==> src/rtl/lfsr_bank_ctrl.sv <==
// lfsr_bank_ctrl: start/busy/done sequencer for a bank of Fibonacci LFSR lanes.
// Optional LFSR_LOCKUP_DETECT_EN: flag and reseed all-zero lanes during a run.
module lfsr_bank_ctrl #(
  parameter int W        = 5,
  parameter int NUM_LFSR = 7,
  parameter int CNT_W    = 16
) (
  input  logic                    clk,
  input  logic                    reset,
  input  logic                    start,
  input  logic                    abort,
  input  logic                    step_en,
  input  logic [CNT_W-1:0]        steps,
  input  logic [W+NUM_LFSR-2:0]   seed,
  input  logic [W+NUM_LFSR-2:0]   taps,
  output logic                    busy,
  output logic                    done,
  output logic [NUM_LFSR-1:0]     bits_out,
  output logic                    bit_valid,
  output logic [NUM_LFSR-1:0]     lockup
);

  localparam int SW = W + NUM_LFSR - 1;

  typedef enum logic [1:0] {
    S_IDLE,
    S_LOAD,
    S_RUN,
    S_DONE
  } state_t;

  state_t              r_state;
  logic [SW-1:0]       r_seed;
  logic [SW-1:0]       r_taps;
  logic [CNT_W-1:0]    r_steps;
  logic [CNT_W-1:0]    r_cnt;
  logic [W-1:0]        r_lane [NUM_LFSR];
  logic                r_busy;
  logic                r_done;
  logic [NUM_LFSR-1:0] r_bits;
  logic                r_valid;
  logic [NUM_LFSR-1:0] r_lockup;

  logic [W-1:0]        w_seed_win [NUM_LFSR];
  logic [W-1:0]        w_shift    [NUM_LFSR];
  logic [W-1:0]        w_next     [NUM_LFSR];
  logic [NUM_LFSR-1:0] w_bit;
  logic [NUM_LFSR-1:0] w_lock;
`ifdef LFSR_LOCKUP_DETECT_EN
  logic [NUM_LFSR-1:0] w_zero;
`endif

  // Per-lane seed window, shifted state and emitted bit for one step
  always_comb begin
    for (int i = 0; i < NUM_LFSR; i++) begin
      w_seed_win[i] = r_seed[i +: W];
      w_shift[i]    = {^(r_lane[i] & r_taps[i +: W]),
                       r_lane[i][W-1:1]};
`ifdef LFSR_LOCKUP_DETECT_EN
      w_zero[i]     = (r_lane[i] == '0);
      w_next[i]     = w_zero[i] ? w_seed_win[i] : w_shift[i];
      w_bit[i]      = w_zero[i] ? 1'b0 : r_lane[i][0];
      w_lock[i]     = w_zero[i];
`else
      w_next[i]     = w_shift[i];
      w_bit[i]      = r_lane[i][0];
      w_lock[i]     = 1'b0;
`endif
    end
  end

  // Sequencer FSM with lane datapath and registered outputs
  always_ff @(posedge clk or negedge reset) begin
    if (!reset) begin
      r_state  <= S_IDLE;
      r_seed   <= '0;
      r_taps   <= '0;
      r_steps  <= '0;
      r_cnt    <= '0;
      r_busy   <= 1'b0;
      r_done   <= 1'b0;
      r_bits   <= '0;
      r_valid  <= 1'b0;
      r_lockup <= '0;
      for (int i = 0; i < NUM_LFSR; i++) begin
        r_lane[i] <= '0;
      end
    end else begin
      r_done  <= 1'b0;
      r_valid <= 1'b0;
      unique case (r_state)
        S_IDLE: begin
          if (start) begin
            r_seed   <= seed;
            r_taps   <= taps;
            r_steps  <= steps;
            r_lockup <= '0;
            r_busy   <= 1'b1;
            r_state  <= S_LOAD;
          end
        end
        S_LOAD: begin
          if (abort) begin
            r_busy  <= 1'b0;
            r_state <= S_IDLE;
          end else begin
            for (int i = 0; i < NUM_LFSR; i++) begin
              r_lane[i] <= w_seed_win[i];
            end
            r_cnt <= r_steps;
            if (r_steps == '0) begin
              r_busy  <= 1'b0;
              r_done  <= 1'b1;
              r_state <= S_DONE;
            end else begin
              r_state <= S_RUN;
            end
          end
        end
        S_RUN: begin
          if (abort) begin
            r_busy  <= 1'b0;
            r_state <= S_IDLE;
          end else if (step_en) begin
            for (int i = 0; i < NUM_LFSR; i++) begin
              r_lane[i] <= w_next[i];
            end
            r_bits   <= w_bit;
            r_valid  <= 1'b1;
            r_lockup <= r_lockup | w_lock;
            r_cnt    <= r_cnt - CNT_W'(1);
            if (r_cnt == CNT_W'(1)) begin
              r_busy  <= 1'b0;
              r_done  <= 1'b1;
              r_state <= S_DONE;
            end
          end
        end
        S_DONE: begin
          r_state <= S_IDLE;
        end
        default: begin
          r_busy  <= 1'b0;
          r_state <= S_IDLE;
        end
      endcase
    end
  end

  assign busy      = r_busy;
  assign done      = r_done;
  assign bits_out  = r_bits;
  assign bit_valid = r_valid;
  assign lockup    = r_lockup;

endmodule
==> config.mk <==
export PLATFORM = ihp-sg13g2
export DESIGN_NAME = lfsr_bank_ctrl
export DESIGN_NICKNAME = d
export VERILOG_FILES = /design/src/rtl/lfsr_bank_ctrl.sv
export SDC_FILE = /design/constraint.sdc
export NUM_CORES = 1
export LEC_CHECK = 0
export BUFFER_PORTS_ARGS = -buffer_cell sg13g2_buf_4
export CAP_MARGIN = 30
export CORE_AREA = 25 25 199 202
export DETAILED_ROUTE_END_ITERATION = 6
export DIE_AREA = 0 0 224 227
export HOLD_SLACK_MARGIN = 0.02
export MAX_ROUTING_LAYER = Metal4
export PLACE_DENSITY = 0.56
export REMOVE_ABC_BUFFERS = 1
export SLEW_MARGIN = 10
export SYNTH_ARGS = -nofsm -noshare
export SYNTH_HDL_FRONTEND = slang
export SYNTH_SLANG_ARGS = --single-unit
==> constraint.sdc <==
create_clock -name clk -period 2.7 [get_ports clk]
set_clock_uncertainty 0.15 [all_clocks]
set_input_delay 0.405 -clock clk [delete_from_list [all_inputs] [get_ports clk]]
set_output_delay 0.405 -clock clk [all_outputs]
set_load 0.01 [all_outputs]
* Word level (Yosys, flattened, before mapping) *
Index checks and enable logic that the tools add are counted.
Widths: inputs -> output; s select.

storage, ports and cells
  bits in registers = 101
  input bits = 43
  output and inout port bits = 17
  logic and storage cells = 83

cells by class
  $add $sub $neg = 1
  eq/ne operators = 11
  multiplexer cells = 31
  bitwise gates (word level) = 8
  reduce and logical (&&, ||, !) cells = 16

operator list
  cell                   count
  $mux 35                3
  $pmux 35 s2            1
  $mux 16                3
  $and 5x5->5            7
  $reduce_xor 5->1       7
  $pmux 16 s2            1
  $eq 16x1->1 const B    1
  $logic_not 16->1       1
  $sub 16x1->16 const B  1
  $mux 1                 15
  $mux 2                 5
  $ne 3x3->1 const B     3
  $ne 2x2->1 const B     4
  $pmux 2 s4             1
  $reduce_and 3->1       2
  $reduce_and 5->1       1
  $eq 2x2->1 const B     2
  $reduce_and 4->1       1
  $pmux 1 s3             1
  $reduce_bool 3->1      1
  $eq 2x1->1 const B     1
  $logic_not 2->1        1
  $pmux 1 s2             1
  $reduce_and 2->1       1
  other kinds (2)        2

* Depth between registers and ports, before layout *
Gate-level depths: netlist (run 1).

  depth after elaboration = 5
  depth in mapped cells = 8

* Worst setup path after synthesis (run 1) *
Ideal clock, no wire load.

  path type = input port to flip-flop
  from = input abort
  to = register r_lane[25] (netlist name)
  library setup time = 0.122 ns
  arrival = 1.066 ns
  required time = 2.428 ns
  slack = 1.363 ns
  cell stages on the path = 5
  path buffers = 3
  path through = buf_1 a21oi_1 buf_4 buf_2 mux2_1

between the ends
  longest elaborated chain between the ends = 2
  elaborated cells between the ends (all ways) = 3
  those cells by class = 2 x eq/ne; 1 x reduce/logical

RTL lines
  item                                 line  source
  start: declaration                   11    input logic abort,
  $ne 2x2->1 (no source line)          --
  $reduce_and 4->1 (no source line) *  --
  end signal: indexed assignment       108   r_lane[i] <= w_seed_win[i];
  end signal: indexed assignment       126   r_lane[i] <= w_next[i];
  end: declaration                     37    logic [W-1:0] r_lane [NUM_LFSR];

Mark *: on every way between the ends. The rest lies on a longest branch, timed or not.
A chain may end at the register's enable or synchronous reset.

* Worst setup path after layout (run 1) *
  from = register r_state[1]
  to = register r_cnt[4]

between the ends
  longest elaborated chain between the ends = 3
  elaborated cells between the ends (all ways) = 8
  those cells by class = 5 x eq/ne; 1 x mux; 2 x reduce/logical

RTL lines
  item                                                                     line  source
  start: declaration                                                       32    state_t r_state;
  start signal: assignment                                                 75    r_state <= S_IDLE;
  start signal: assignment                                                 99    r_state <= S_LOAD;
  start signal: assignment                                                 105   r_state <= S_IDLE;
  $eq 2x2->1 / $eq 2x1->1 (equally long branches)                          91    unique case (r_state)
  $ne 2x2->1 (no source line) / $reduce_bool 2->1 (equally long branches)  --
  $reduce_and 4->1 (no source line)                                        --
  end signal: assignment                                                   110   r_cnt <= r_steps;
  end signal: assignment                                                   131   r_cnt <= r_cnt - CNT_W'(1);
  end: declaration                                                         36    logic [CNT_W-1:0] r_cnt;

Parallel ways exist; a longest one is shown, timed or not.

==> reports/metrics.cfg, run 1 <==
[grt]
busiest_layer = Metal2
grt_pass1_wl_um = 27900
grtUsageTotal_pct = 6.67
use_metal3_pct = 8.49
antenna_found_initial = 0
use_metal2_pct = 11.0
grt_overflow_total = 0
grt_pass1_vias = 4122
grt_max_degree = 17
gr-usage-metal4_pct = 0.0258

[clock_network]
clk_pin_slew_worst_paths_ps = 30
cts_resized = 0
root_buffer = buf_8
cts_buffer_depth = 2
ctsHoldBuffers = 0
cts_tree = built
htree_levels = 4
clock_latency_ps = 300
cts_num_sinks = 101
cts_setup_buffers = 0
numCtsBuffers = 17

[floorplanning]
initial_core_util_pct = 30.6
fp.dieW_um = 224
rows = 46
io_pins = 60
die_area_sq_um = 50800
core_sq_um = 30100
die_y_um = 227
tap_cells = 0

[worst_setup_path]
path_max_fanout = 8
cp.depth = 7
cpMostUsedCell = buf_1
critPathBufInv = 3
worst_ep_required_time_ps = 2720
path_cells = buf_1, nor2b_1, buf_1, buf_1, and2_1, a22oi_1, o21ai_1
crit_type = reg -> reg
slowest_stage = nor2b_1
cpLargestDelayFamily = buffers and inverters
crit_arrival_ps = 1780
rr_worst_depth = 7
reg2reg_slack_ps = 940
cp-start-kind = flop
cpPeakStageDelay_ps = 360
worstSetupEndpointType = flop
crit_path_start = r_state[1]$_DFFE_PN0P_
reg2reg_from = r_state[1]$_DFFE_PN0P_
endpoint = r_cnt[4]$_DFFE_PN0P_
rr_endpoint = r_cnt[4]$_DFFE_PN0P_

[routing]
wl_metal4_um = 168
detail-route-antenna-nets = 0
drtIter0Drc = 180
num_vias = 3770
drt-pass1-iter-count = 4
via_per_inst = 6.48
post-route-drc-count = 0
dr_wl_metal3_um = 8660
routedWlPerCell_um = 30.4
routed_wl_um = 17700
metal2_length_um = 8850

[logic_synthesis]
avgSynthCellArea_sq_um = 19.0
synth-compound-area-share_pct = 10.2
ys_types = 30
netlist_area_sq_um = 9230
ys_ff_latch = 101
synth_xor_area_share_pct = 3.30
synth_comb_area_leader = simple AND/OR/NAND/NOR gates
synthSimpleGateAreaFrac_pct = 15.4
synth_ff_type = dfrbpq_1
ys_seq_area_share_pct = 53.6
synth_cells = 487
yosys_warnings = 1
yosys-mux-area-fraction_pct = 13.0

[sta]
tightest_slew_ps = 530
fmaxAchievable_mhz = 567
post-route-period-util_pct = 65.3
rsz0062_at_grt = no
hold_violations = 0
maxSlewViolCount = 0
setup-violations-final = 0
setup-tns-final_ps = 0
maxSlewHeadroom_pct = 78.8
min_period_ps = 1760
drv_fanout = 1

[power]
p_per_area_nw_per_um2 = 495
total_leakage_power_nw = 1280
ir_worst_vdd_mv = 5.30

[outcome]
status = complete, but fails checks
failed_checks = max-fanout violations

[layout]
fin_util_pct = 36.0
register_area_sq_um = 4950
multi_input_area_sq_um = 3860
area_growth_pct = 17.6
nets = 616
final_layout_size_suffix_gt1_share_pct = 12.7
antenna_cells = 0
fill_cells = 1872

[worst_hold_path]
holdCritPathClass = in -> reg

[placed_design]
place.port_buffers = 52
dp_hpwl_um = 13600
gp_congestion = 0.613

[run]
maxCapViolations = 0

-- where the power goes --
| part | internal (mW) | switching (mW) |
|---|---|---|
| clock network | 0.899 | 0.446 |
| logic | 0.518 | 0.455 |
| registers | 2.75 | 0.302 |
| total | 4.17 | 1.20 |
-- worst reg2reg max path: cells and delay by family, from the launching register on --
kind | cells | stage delay (ps)
AOI/OAI and AO/OA | 2 | 210
DFF | 1 | 180
and+or+nand+nor | 2 | 550
buffers and inverters | 3 | 560
-- cell type report --
cell class	count	share of cell area, %
timing repair buffer	104	10.5
clock buffer	17	6.91
clock inverter	11	0.552
tie	7	0.468
multi-input combinational	333	35.6
inverter	9	0.452
sequential	101	45.6
-- Yosys cell counts, types with 2 or more instances --
library cell,instances,area share [%]
nand4_1,13,1.5
nor4_1,11,1.3
nand3b_1,10,1.4
buf_2,14,1.4
o21ai_1,36,3.5
nor2_1,11,0.86
nand2_1,50,3.9
xor2_1,6,0.94
xnor2_1,15,2.4
a21o_1,16,2.2
nand3_1,13,1.3
nor4_2,3,0.71
nor2b_1,3,0.29
buf_1,25,2.0
mux2_1,66,13
or4_1,4,0.63
nor3_1,2,0.20
or2_1,2,0.20
dfrbpq_1,101,54
and3_1,2,0.28
and2_1,21,2.1
nand2b_1,4,0.39
a21oi_1,34,3.3
buf_4,4,0.63
a22oi_1,8,0.94
inv_1,9,0.53
-- registers in the layout, summed over array words and instances, names as in the netlist --
signal     cells
busy           1
r_seed        11
r_taps        11
r_cnt         16
bit_valid      1
r_state        2
done           1
r_lane        35
r_steps       16
bits_out       7
-- metal layers --
metal	vias to the layer above	part of all wire [%]
Metal5	-	0
Metal3	41	49
Metal2	1763	50
Metal4	0	0.95
Metal1	1966	-
-- through the flow --
stage	cell area, sq um	hold slack, ps	power (mW)	instances	worst slack (ps)
2_1_floorplan	8910	117	3.67	450	374
3_3_place_gp	10000	133	4.02	554	972
3_5_place_dp	10000	134	4.04	554	902
4_1_cts	10900	118	5.41	582	922
5_1_grt	10900	111	5.62	582	796
6_report	10900	144	5.37	582	938
-- cell families (layout without fill, tap and decap cells) --
group,after synthesis,in the layout
other,1,7
muxes,66,66
xor gates and xnor gates,21,21
buffers and inverters,52,141
AOI/OAI and AO/OA,95,95
DFF,101,101
and+or+nand+nor,151,151
-- cell usage in the layout, fill, tap and decap left out, types with 13 or more instances in the layout --
cell type | Yosys | layout
o21ai_1 | 36 | 36
buf_16 | 0 | 16
a21o_1 | 16 | 16
buf_1 | 25 | 51
buf_4 | 4 | 52
a21oi_1 | 34 | 34
nand2_1 | 50 | 50
and2_1 | 21 | 21
mux2_1 | 66 | 66
dfrbpq_1 | 101 | 101
nand4_1 | 13 | 13
nand3_1 | 13 | 13
xnor2_1 | 15 | 15
inv_1 | 9 | 20
-- worst min-delay path by stage --
stage	to	cells after the start	slack (ps)	from
finish	r_steps[2]$_DFFE_PN0P_	2	140	steps[2]
global route	r_seed[0]$_DFFE_PN0P_	2	110	seed[0]
CTS	r_seed[1]$_DFFE_PN0P_	2	120	seed[1]
detailed placement	r_cnt[14]$_DFFE_PN0P_	2	130	r_cnt[14]$_DFFE_PN0P_
global placement	r_cnt[14]$_DFFE_PN0P_	2	130	r_cnt[14]$_DFFE_PN0P_
floorplan	r_cnt[14]$_DFFE_PN0P_	2	120	r_cnt[14]$_DFFE_PN0P_
Power figures use the tool's default switching activity.
==> run 2: changes to the inputs <==
--- a/config.mk
+++ b/config.mk
@@ -5,14 +5,15 @@
 export SDC_FILE = /design/constraint.sdc
 export NUM_CORES = 1
 export LEC_CHECK = 0
+export ABC_AREA = 1
 export BUFFER_PORTS_ARGS = -buffer_cell sg13g2_buf_4
 export CAP_MARGIN = 30
-export CORE_AREA = 25 25 199 202
+export CORE_AREA = 25 25 198 201
 export DETAILED_ROUTE_END_ITERATION = 6
-export DIE_AREA = 0 0 224 227
+export DIE_AREA = 0 0 223 226
 export HOLD_SLACK_MARGIN = 0.02
 export MAX_ROUTING_LAYER = Metal4
-export PLACE_DENSITY = 0.56
+export PLACE_DENSITY = 0.58
 export REMOVE_ABC_BUFFERS = 1
 export SLEW_MARGIN = 10
 export SYNTH_ARGS = -nofsm -noshare
==> constraint.sdc (replaced) <==
create_clock -name clk -period 1.5 [get_ports clk]
set_clock_uncertainty 0.15 [all_clocks]
set_input_delay 0.225 -clock clk [delete_from_list [all_inputs] [get_ports clk]]
set_output_delay 0.225 -clock clk [all_outputs]
set_load 0.01 [all_outputs]
==> run 2 against run 1 <==
  * Largest power group unchanged
  * Critical path depth increased by 1
  * Utilization is 2.8 points higher
  * Via count grew 10%
  * Sequential share of layout area down 3.1 points
  * Combinational power grew to 3.4 times the previous value
  * Maximum frequency grew 26%
  * Non-clock buffer count is 42 higher
  * Worst setup slack lost 830 ps
  * Clock power is 79% higher
  * Clock-buffer cell count stayed put
  * Synthesized cell count grew 18%
  * Total power is 120% higher
  * The run still ends with max-fanout violations unresolved
==> reports/metrics.cfg, run 2 <==
[worst_setup_path]
cpLargestDelayFamily = buffers and inverters  ; unchanged
path_max_fanout = 8  ; unchanged
crit_arrival_ps = 1420  ; was 1780 ps
worst_ep_required_time_ps = 1530  ; was 2720 ps
crit_type = reg -> reg  ; unchanged
slowest_stage = dfrbpq_1  ; was nor2b_1
cp.depth = 8  ; was 7
path_cells = nor2_2, inv_2, buf_1, buf_1, nand2_1, o21ai_1, nor2_1, a21oi_1  ; was buf_1, nor2b_1, buf_1, buf_1, and2_1, a22oi_1, o21ai_1
cpPeakStageDelay_ps = 220  ; was 360 ps
worstSetupEndpointType = flop  ; unchanged
cp-start-kind = flop  ; unchanged
cpMostUsedCell = buf_1  ; unchanged
rr_worst_depth = 8  ; was 7
critPathBufInv = 3  ; unchanged

[floorplanning]
initial_core_util_pct = 30.5  ; was 30.6%
die_area_sq_um = 50400  ; was 50,800 sq um
tap_cells = 0  ; unchanged
rows = 46  ; unchanged
core_sq_um = 30000  ; was 30,100 sq um
fp.dieW_um = 223  ; was 224 um
die_y_um = 226  ; was 227 um
io_pins = 60  ; unchanged

[clock_network]
numCtsBuffers = 17  ; unchanged
clock_latency_ps = 300  ; about the same
clk_pin_slew_worst_paths_ps = 30  ; about the same
cts_tree = built  ; unchanged
cts_num_sinks = 101  ; unchanged
htree_levels = 4  ; unchanged
cts_setup_buffers = 0  ; unchanged
root_buffer = buf_8  ; unchanged
cts_buffer_depth = 2  ; unchanged

[sta]
fmaxAchievable_mhz = 717  ; was 567 MHz
hold_violations = 0  ; unchanged
holdWs_ps = 35.4  ; was 144 ps
setup-violations-final = 0  ; unchanged
drv_fanout = 1  ; unchanged
worst_slack_ps = 105  ; was 938 ps
post-route-period-util_pct = 93.0  ; was 65.3%
maxSlewHeadroom_pct = 90.1  ; was 78.8%
min_period_ps = 1390  ; was 1760 ps
maxSlewViolCount = 0  ; unchanged
rsz0062_at_grt = no  ; unchanged
tightest_slew_ps = 248  ; was 530 ps

[worst_hold_path]
holdCritPathClass = in -> reg  ; unchanged
whs_path_depth = 3  ; was 2

[layout]
nets = 759  ; was 616
top_register = r_lane  ; unchanged
final_cell_mix = nand2_1, dfrbpq_1, nor2_1  ; was dfrbpq_1, mux2_1, buf_4
fin_area_sq_um = 11600  ; was 10,900 sq um
final_layout_size_suffix_gt1_share_pct = 13.0  ; was 12.7%
reg_top3 = r_lane (35), r_cnt (16), r_steps (16)  ; unchanged
antenna_cells = 0  ; unchanged
mostFrequentLayoutCell = nand2_1  ; was dfrbpq_1
fin_util_pct = 38.9  ; was 36.0%
largest_reg_flops = 35  ; unchanged
area_growth_pct = 27.2  ; was 17.6%

[logic_synthesis]
yosys-top-cells-area = dfrbpq_1, nand2_1, mux2_1  ; was dfrbpq_1, mux2_1, nand2_1
synth_ff_type = dfrbpq_1  ; unchanged
netlist_area_sq_um = 9150  ; was 9230 sq um
yosys_warnings = 1  ; unchanged
synthTopCellsByCount = nand2_1, dfrbpq_1, nor2_1  ; was dfrbpq_1, mux2_1, nand2_1
yosys.area.top_type = dfrbpq_1  ; unchanged
avgSynthCellArea_sq_um = 16.0  ; was 19.0 sq um
ys_ff_latch = 101  ; unchanged
yosysTopAreaCellShare_pct = 54.1  ; was 53.6%
synth.most_common_cell = nand2_1  ; was dfrbpq_1
ys_seq_area_share_pct = 54.1  ; was 53.6%
synth_cells = 573  ; was 487
ys_types = 25  ; was 30

[grt]
grt_max_degree = 17  ; unchanged
grt_pass1_vias = 4477  ; was 4,122
grt_pass1_wl_um = 27900  ; about the same
antenna_found_initial = 0  ; unchanged
grtUsageTotal_pct = 6.61  ; was 6.67%
grt_overflow_total = 0  ; unchanged

[routing]
detail-route-antenna-nets = 0  ; unchanged
drt-pass1-iter-count = 4  ; unchanged
drtIter0Drc = 172  ; was 180
via_per_inst = 5.72  ; was 6.48
routedWlPerCell_um = 23.9  ; was 30.4 um
num_vias = 4149  ; was 3,770
post-route-drc-count = 0  ; unchanged
routed_wl_um = 17400  ; was 17,700 um

[placed_design]
gp_congestion = 0.591  ; was 0.613
place.port_buffers = 52  ; unchanged
placed_area_sq_um = 10200  ; was 10,000 sq um
dp_hpwl_um = 13600  ; about the same
pre_cts_ws_ps = 75.9  ; was 902 ps

[power]
power_mw = 11.7  ; was 5.37 mW
p_per_area_nw_per_um2 = 1010  ; was 495 nW/um^2
ir_worst_vdd_mv = 17.6  ; was 5.30 mV
total_leakage_power_nw = 1220  ; was 1280 nW

[outcome]
status = complete, but fails checks  ; unchanged
failed_checks = max-fanout violations  ; unchanged

[run]
maxCapViolations = 0  ; unchanged

-- run 2: final cells by class --
cell class                 count  area [sq um]
inverter                      50           278
clock buffer                  17           749
timing repair buffer         146          1860
clock inverter                11          59.9
fill                        1869         18300
tie                            7          50.8
sequential                   101          4950
multi-input combinational    393          3700
-- run 2: path summary, 6_finish.rpt --
check / to / from / slack [ps]
worst max-delay path: r_lane[21]$_DFFE_PN0P_ / r_state[0]$_DFFE_PN0P_ / 110
worst min-delay path: bit_valid$_DFF_PN0_ / step_en / 40
worst max register to register: r_lane[21]$_DFFE_PN0P_ / r_state[0]$_DFFE_PN0P_ / 110
worst min register to register: r_cnt[13]$_DFFE_PN0P_ / r_cnt[13]$_DFFE_PN0P_ / 150
max in group asynchronous: r_cnt[6]$_DFFE_PN0P_ / reset / 730
min in group asynchronous: r_lane[26]$_DFFE_PN0P_ / reset / 100
-- run 2: metal layers --
layer	GRT usage, %	wire length [um]
Metal2	11.4	9170
Metal3	8.02	7970
Metal4	0.0259	221
Metal5	-	0
-- run 2: kinds of logic (layout without fill, tap and decap cells) --
group,Yosys count,after routing,synth area share (%)
and+or+nand+nor,242,242,20.3
DFF,101,101,54.1
AOI/OAI and AO/OA,98,98,10.4
buffers and inverters,78,224,5.49
muxes,31,31,6.15
xor gates and xnor gates,22,22,3.49
other,1,7,0.0793
-- run 2: power breakdown --
group	internal, mW	switching, mW
registers	5.40	0.593
clock network	1.62	0.793
logic	1.59	1.73
total	8.61	3.11
-- run 2: through the flow --
| step | TNS [ps] | std cells |
|---|---|---|
| detailed placement | 0 | 658 |
| CTS | 0 | 725 |
| finish | 0 | 725 |
| floorplan | -70050 | 551 |
| global route | 0 | 725 |
| global placement | 0 | 657 |
-- run 2: repair_timing --
action / in CTS / in global routing
gates resized for setup: 0 / 3
setup endpoints to repair: 0 / 22
hold buffers: 39 / 0
endpoints found under the hold margin: 39 / 0
-- run 2: tightest hold or removal path: stages --
cell	delay, ps
buf_4	60
inv_1	50
nor2_2	100
==> run 3: changes to the inputs <==
--- a/config.mk
+++ b/config.mk
@@ -6,14 +6,14 @@
 export NUM_CORES = 1
 export LEC_CHECK = 0
 export ABC_AREA = 1
-export BUFFER_PORTS_ARGS = -buffer_cell sg13g2_buf_4
 export CAP_MARGIN = 30
 export CORE_AREA = 25 25 198 201
 export DETAILED_ROUTE_END_ITERATION = 6
 export DIE_AREA = 0 0 223 226
+export DONT_BUFFER_PORTS = 1
 export HOLD_SLACK_MARGIN = 0.02
 export MAX_ROUTING_LAYER = Metal4
-export PLACE_DENSITY = 0.58
+export PLACE_DENSITY = 0.55
 export REMOVE_ABC_BUFFERS = 1
 export SLEW_MARGIN = 10
 export SYNTH_ARGS = -nofsm -noshare
==> run 3 against run 2 <==
  * The run still ends with max-fanout violations unresolved
  * Utilization decreased by 2.6 points
  * Via count decreased by 7.5%
  * Global-route usage decreased by 0.31 points
  * Critical path depth increased by 1
  * Critical endpoint is now r_lane[31]$_DFFE_PN0P_
  * Highest routed layer unchanged
==> reports/metrics.cfg, run 3 (synthesized netlist as in run 2, its figures left out) <==
[layout]
reg_top3 = r_lane (35), r_cnt (16), r_steps (16)  ; unchanged
largest_reg_flops = 35  ; unchanged
nets = 695  ; was 759
area_growth_pct = 18.8  ; was 27.2%
final_cell_mix = nand2_1, dfrbpq_1, nor2_1  ; unchanged
top_register = r_lane  ; unchanged
mostFrequentLayoutCell = nand2_1  ; unchanged
fill_cells = 1882  ; was 1,869
antenna_cells = 0  ; unchanged
final_layout_size_suffix_gt1_share_pct = 5.75  ; was 13.0%
fin_area_sq_um = 10900  ; was 11,600 sq um

[run]
maxCapViolations = 0  ; unchanged

[sta]
min_period_ps = 1370  ; was 1390 ps
post-route-period-util_pct = 91.3  ; was 93.0%
setup-violations-final = 0  ; unchanged
maxSlewViolCount = 0  ; unchanged
worst_slack_ps = 130  ; was 105 ps
fmaxAchievable_mhz = 730  ; was 717 MHz
setup-tns-final_ps = 0  ; unchanged
drv_fanout = 5  ; was 1
rsz0062_at_grt = no  ; unchanged
tightest_slew_ps = 498  ; was 248 ps
maxSlewHeadroom_pct = 80.1  ; was 90.1%
hold_violations = 0  ; unchanged

[grt]
grt_overflow_total = 0  ; unchanged
grtUsageTotal_pct = 6.30  ; was 6.61%
grt_max_degree = 102  ; was 17
grt_pass1_vias = 4143  ; was 4,477
antenna_found_initial = 0  ; unchanged
grt_pass1_wl_um = 26400  ; was 27,900 um

[clock_network]
root_buffer = buf_8  ; unchanged
clk_pin_slew_worst_paths_ps = 30  ; about the same
cts_num_sinks = 101  ; unchanged
numCtsBuffers = 17  ; unchanged
htree_levels = 4  ; unchanged
cts_tree = built  ; unchanged
cts_setup_buffers = 0  ; unchanged
cts_buffer_depth = 2  ; unchanged
clock_latency_ps = 300  ; about the same

[worst_setup_path]
cpPeakStageDelay_ps = 390  ; was 220 ps
worst_ep_required_time_ps = 1520  ; was 1530 ps
worstSetupEndpointType = flop  ; unchanged
slowest_stage = dlygate4sd3_1  ; was dfrbpq_1
reg2reg_from = r_state[1]$_DFFE_PN0P_  ; was r_state[0]$_DFFE_PN0P_
path_cells = dlygate4sd3_1, inv_1, nand2_1, nand2_1, buf_1, buf_1, buf_1, nor2_1, a21oi_1  ; was nor2_2, inv_2, buf_1, buf_1, nand2_1, o21ai_1, nor2_1, a21oi_1
cpLargestDelayFamily = buffers and inverters  ; unchanged
cpMostUsedCell = buf_1  ; unchanged
cp-start-kind = primary input  ; was flop
crit_path_start = step_en  ; was r_state[0]$_DFFE_PN0P_
crit_arrival_ps = 1390  ; was 1420 ps
crit_type = in -> reg  ; was reg -> reg
endpoint = r_lane[31]$_DFFE_PN0P_  ; was r_lane[21]$_DFFE_PN0P_
path_max_fanout = 8  ; unchanged
reg2reg_slack_ps = 150  ; was 110 ps
rr_worst_depth = 9  ; was 8
cp.depth = 9  ; was 8
critPathBufInv = 5  ; was 3
rr_endpoint = r_cnt[14]$_DFFE_PN0P_  ; was r_lane[21]$_DFFE_PN0P_

[power]
ir_worst_vdd_mv = 14.7  ; was 17.6 mV
seq_power_share_pct = 52.4  ; was 51.1%
power_mw = 11.5  ; was 11.7 mW
p_sw_share_pct = 26.5  ; about the same
total_leakage_power_nw = 1260  ; was 1220 nW
p_per_area_nw_per_um2 = 1060  ; was 1010 nW/um^2
p_comb_share_pct = 26.6  ; was 28.3%
p_clk_share_pct = 21.0  ; was 20.6%
p_int_mw = 8.46  ; was 8.61 mW
power.switching_mw = 3.05  ; was 3.11 mW

[floorplanning]
tap_cells = 0  ; unchanged
die_y_um = 226  ; unchanged
io_pins = 60  ; unchanged
rows = 46  ; unchanged
initial_core_util_pct = 30.5  ; unchanged
die_area_sq_um = 50400  ; unchanged
fp.dieW_um = 223  ; unchanged
core_sq_um = 30000  ; unchanged

[worst_hold_path]
holdCritPathClass = in -> async  ; was in -> reg

[routing]
via_per_inst = 5.80  ; was 5.72
drt-pass1-iter-count = 4  ; unchanged
detail-route-antenna-nets = 0  ; unchanged
drtIter0Drc = 153  ; was 172
routed_wl_um = 17200  ; was 17,400 um
num_vias = 3836  ; was 4,149
post-route-drc-count = 0  ; unchanged
routedWlPerCell_um = 26.0  ; was 23.9 um

[placed_design]
place.port_buffers = 0  ; was 52
gp_congestion = 0.587  ; was 0.591
pre_cts_ws_ps = 132  ; was 75.9 ps
placed_area_sq_um = 9230  ; was 10,200 sq um
dp_hpwl_um = 12400  ; was 13,600 um

[outcome]
status = complete, but fails checks  ; unchanged
failed_checks = max-fanout violations  ; unchanged

-- run 3: cell types whose count changed in the layout (fill, tap and decap cells not counted) --
cell           before  now
buf_4              55    2
nand2_2             1    0
buf_8               3    1
nand2_1           128  129
buf_16             16   17
buf_1              42   24
dlygate4sd3_1      39   48
buf_2               8    7
-- run 3: cell type report --
cell class,instances,area (sq um),share of cell area [%]
inverters,50,278,2.55
flip-flops and latches,101,4950,45.5
multi-input cells,393,3690,34.0
tie cells,7,50.8,0.467
repair buffers,82,1100,10.1
clock inverters,11,59.9,0.551
clock buffers,17,749,6.89
-- run 3: stage by stage --
step	hold slack, ps	util, %	cells
2_1_floorplan	112	-	551
3_3_place_gp	131	30.8	584
3_5_place_dp	125	30.8	584
4_1_cts	-37.5	35.7	653
5_1_grt	38.8	36.3	661
6_report	0.159	36.3	661
-- run 3: what timing repair did --
item	4_1_cts	5_1_grt
hold endpoints to repair	81	14
hold buffers	41	8
setup endpoints to repair	0	4
gates resized for setup	0	3
-- run 3: how the worst min path moves through the flow --
stage          slack (ps)  cells after the start                       to
4_1_cts               -40                      0  r_steps[10]$_DFFE_PN0P_
5_1_grt                40                      1  bits_out[5]$_DFFE_PN0P_
3_3_place_gp          130                      2    r_cnt[13]$_DFFE_PN0P_
2_1_floorplan         110                      2    r_cnt[13]$_DFFE_PN0P_
3_5_place_dp          130                      2    r_cnt[13]$_DFFE_PN0P_
6_report              0.2                      1  bits_out[5]$_DFFE_PN0P_
-- run 3: per-layer routing --
layer   wire (um)  GRT usage, %
Metal4        167             0
Metal5          0             -
Metal3       7900          7.71
Metal2       9080          10.8
-- run 3: power by group through the flow --
stage | Combinational [mW] | Clock, mW | Sequential [mW]
floorplan | 2.39 | 0 | 5.84
finish | 3.05 | 2.42 | 6.03
global placement | 2.87 | 0 | 6.07
global route | 3.48 | 2.56 | 6.18
CTS | 3.01 | 2.47 | 6.06
detailed placement | 2.93 | 0 | 6.09
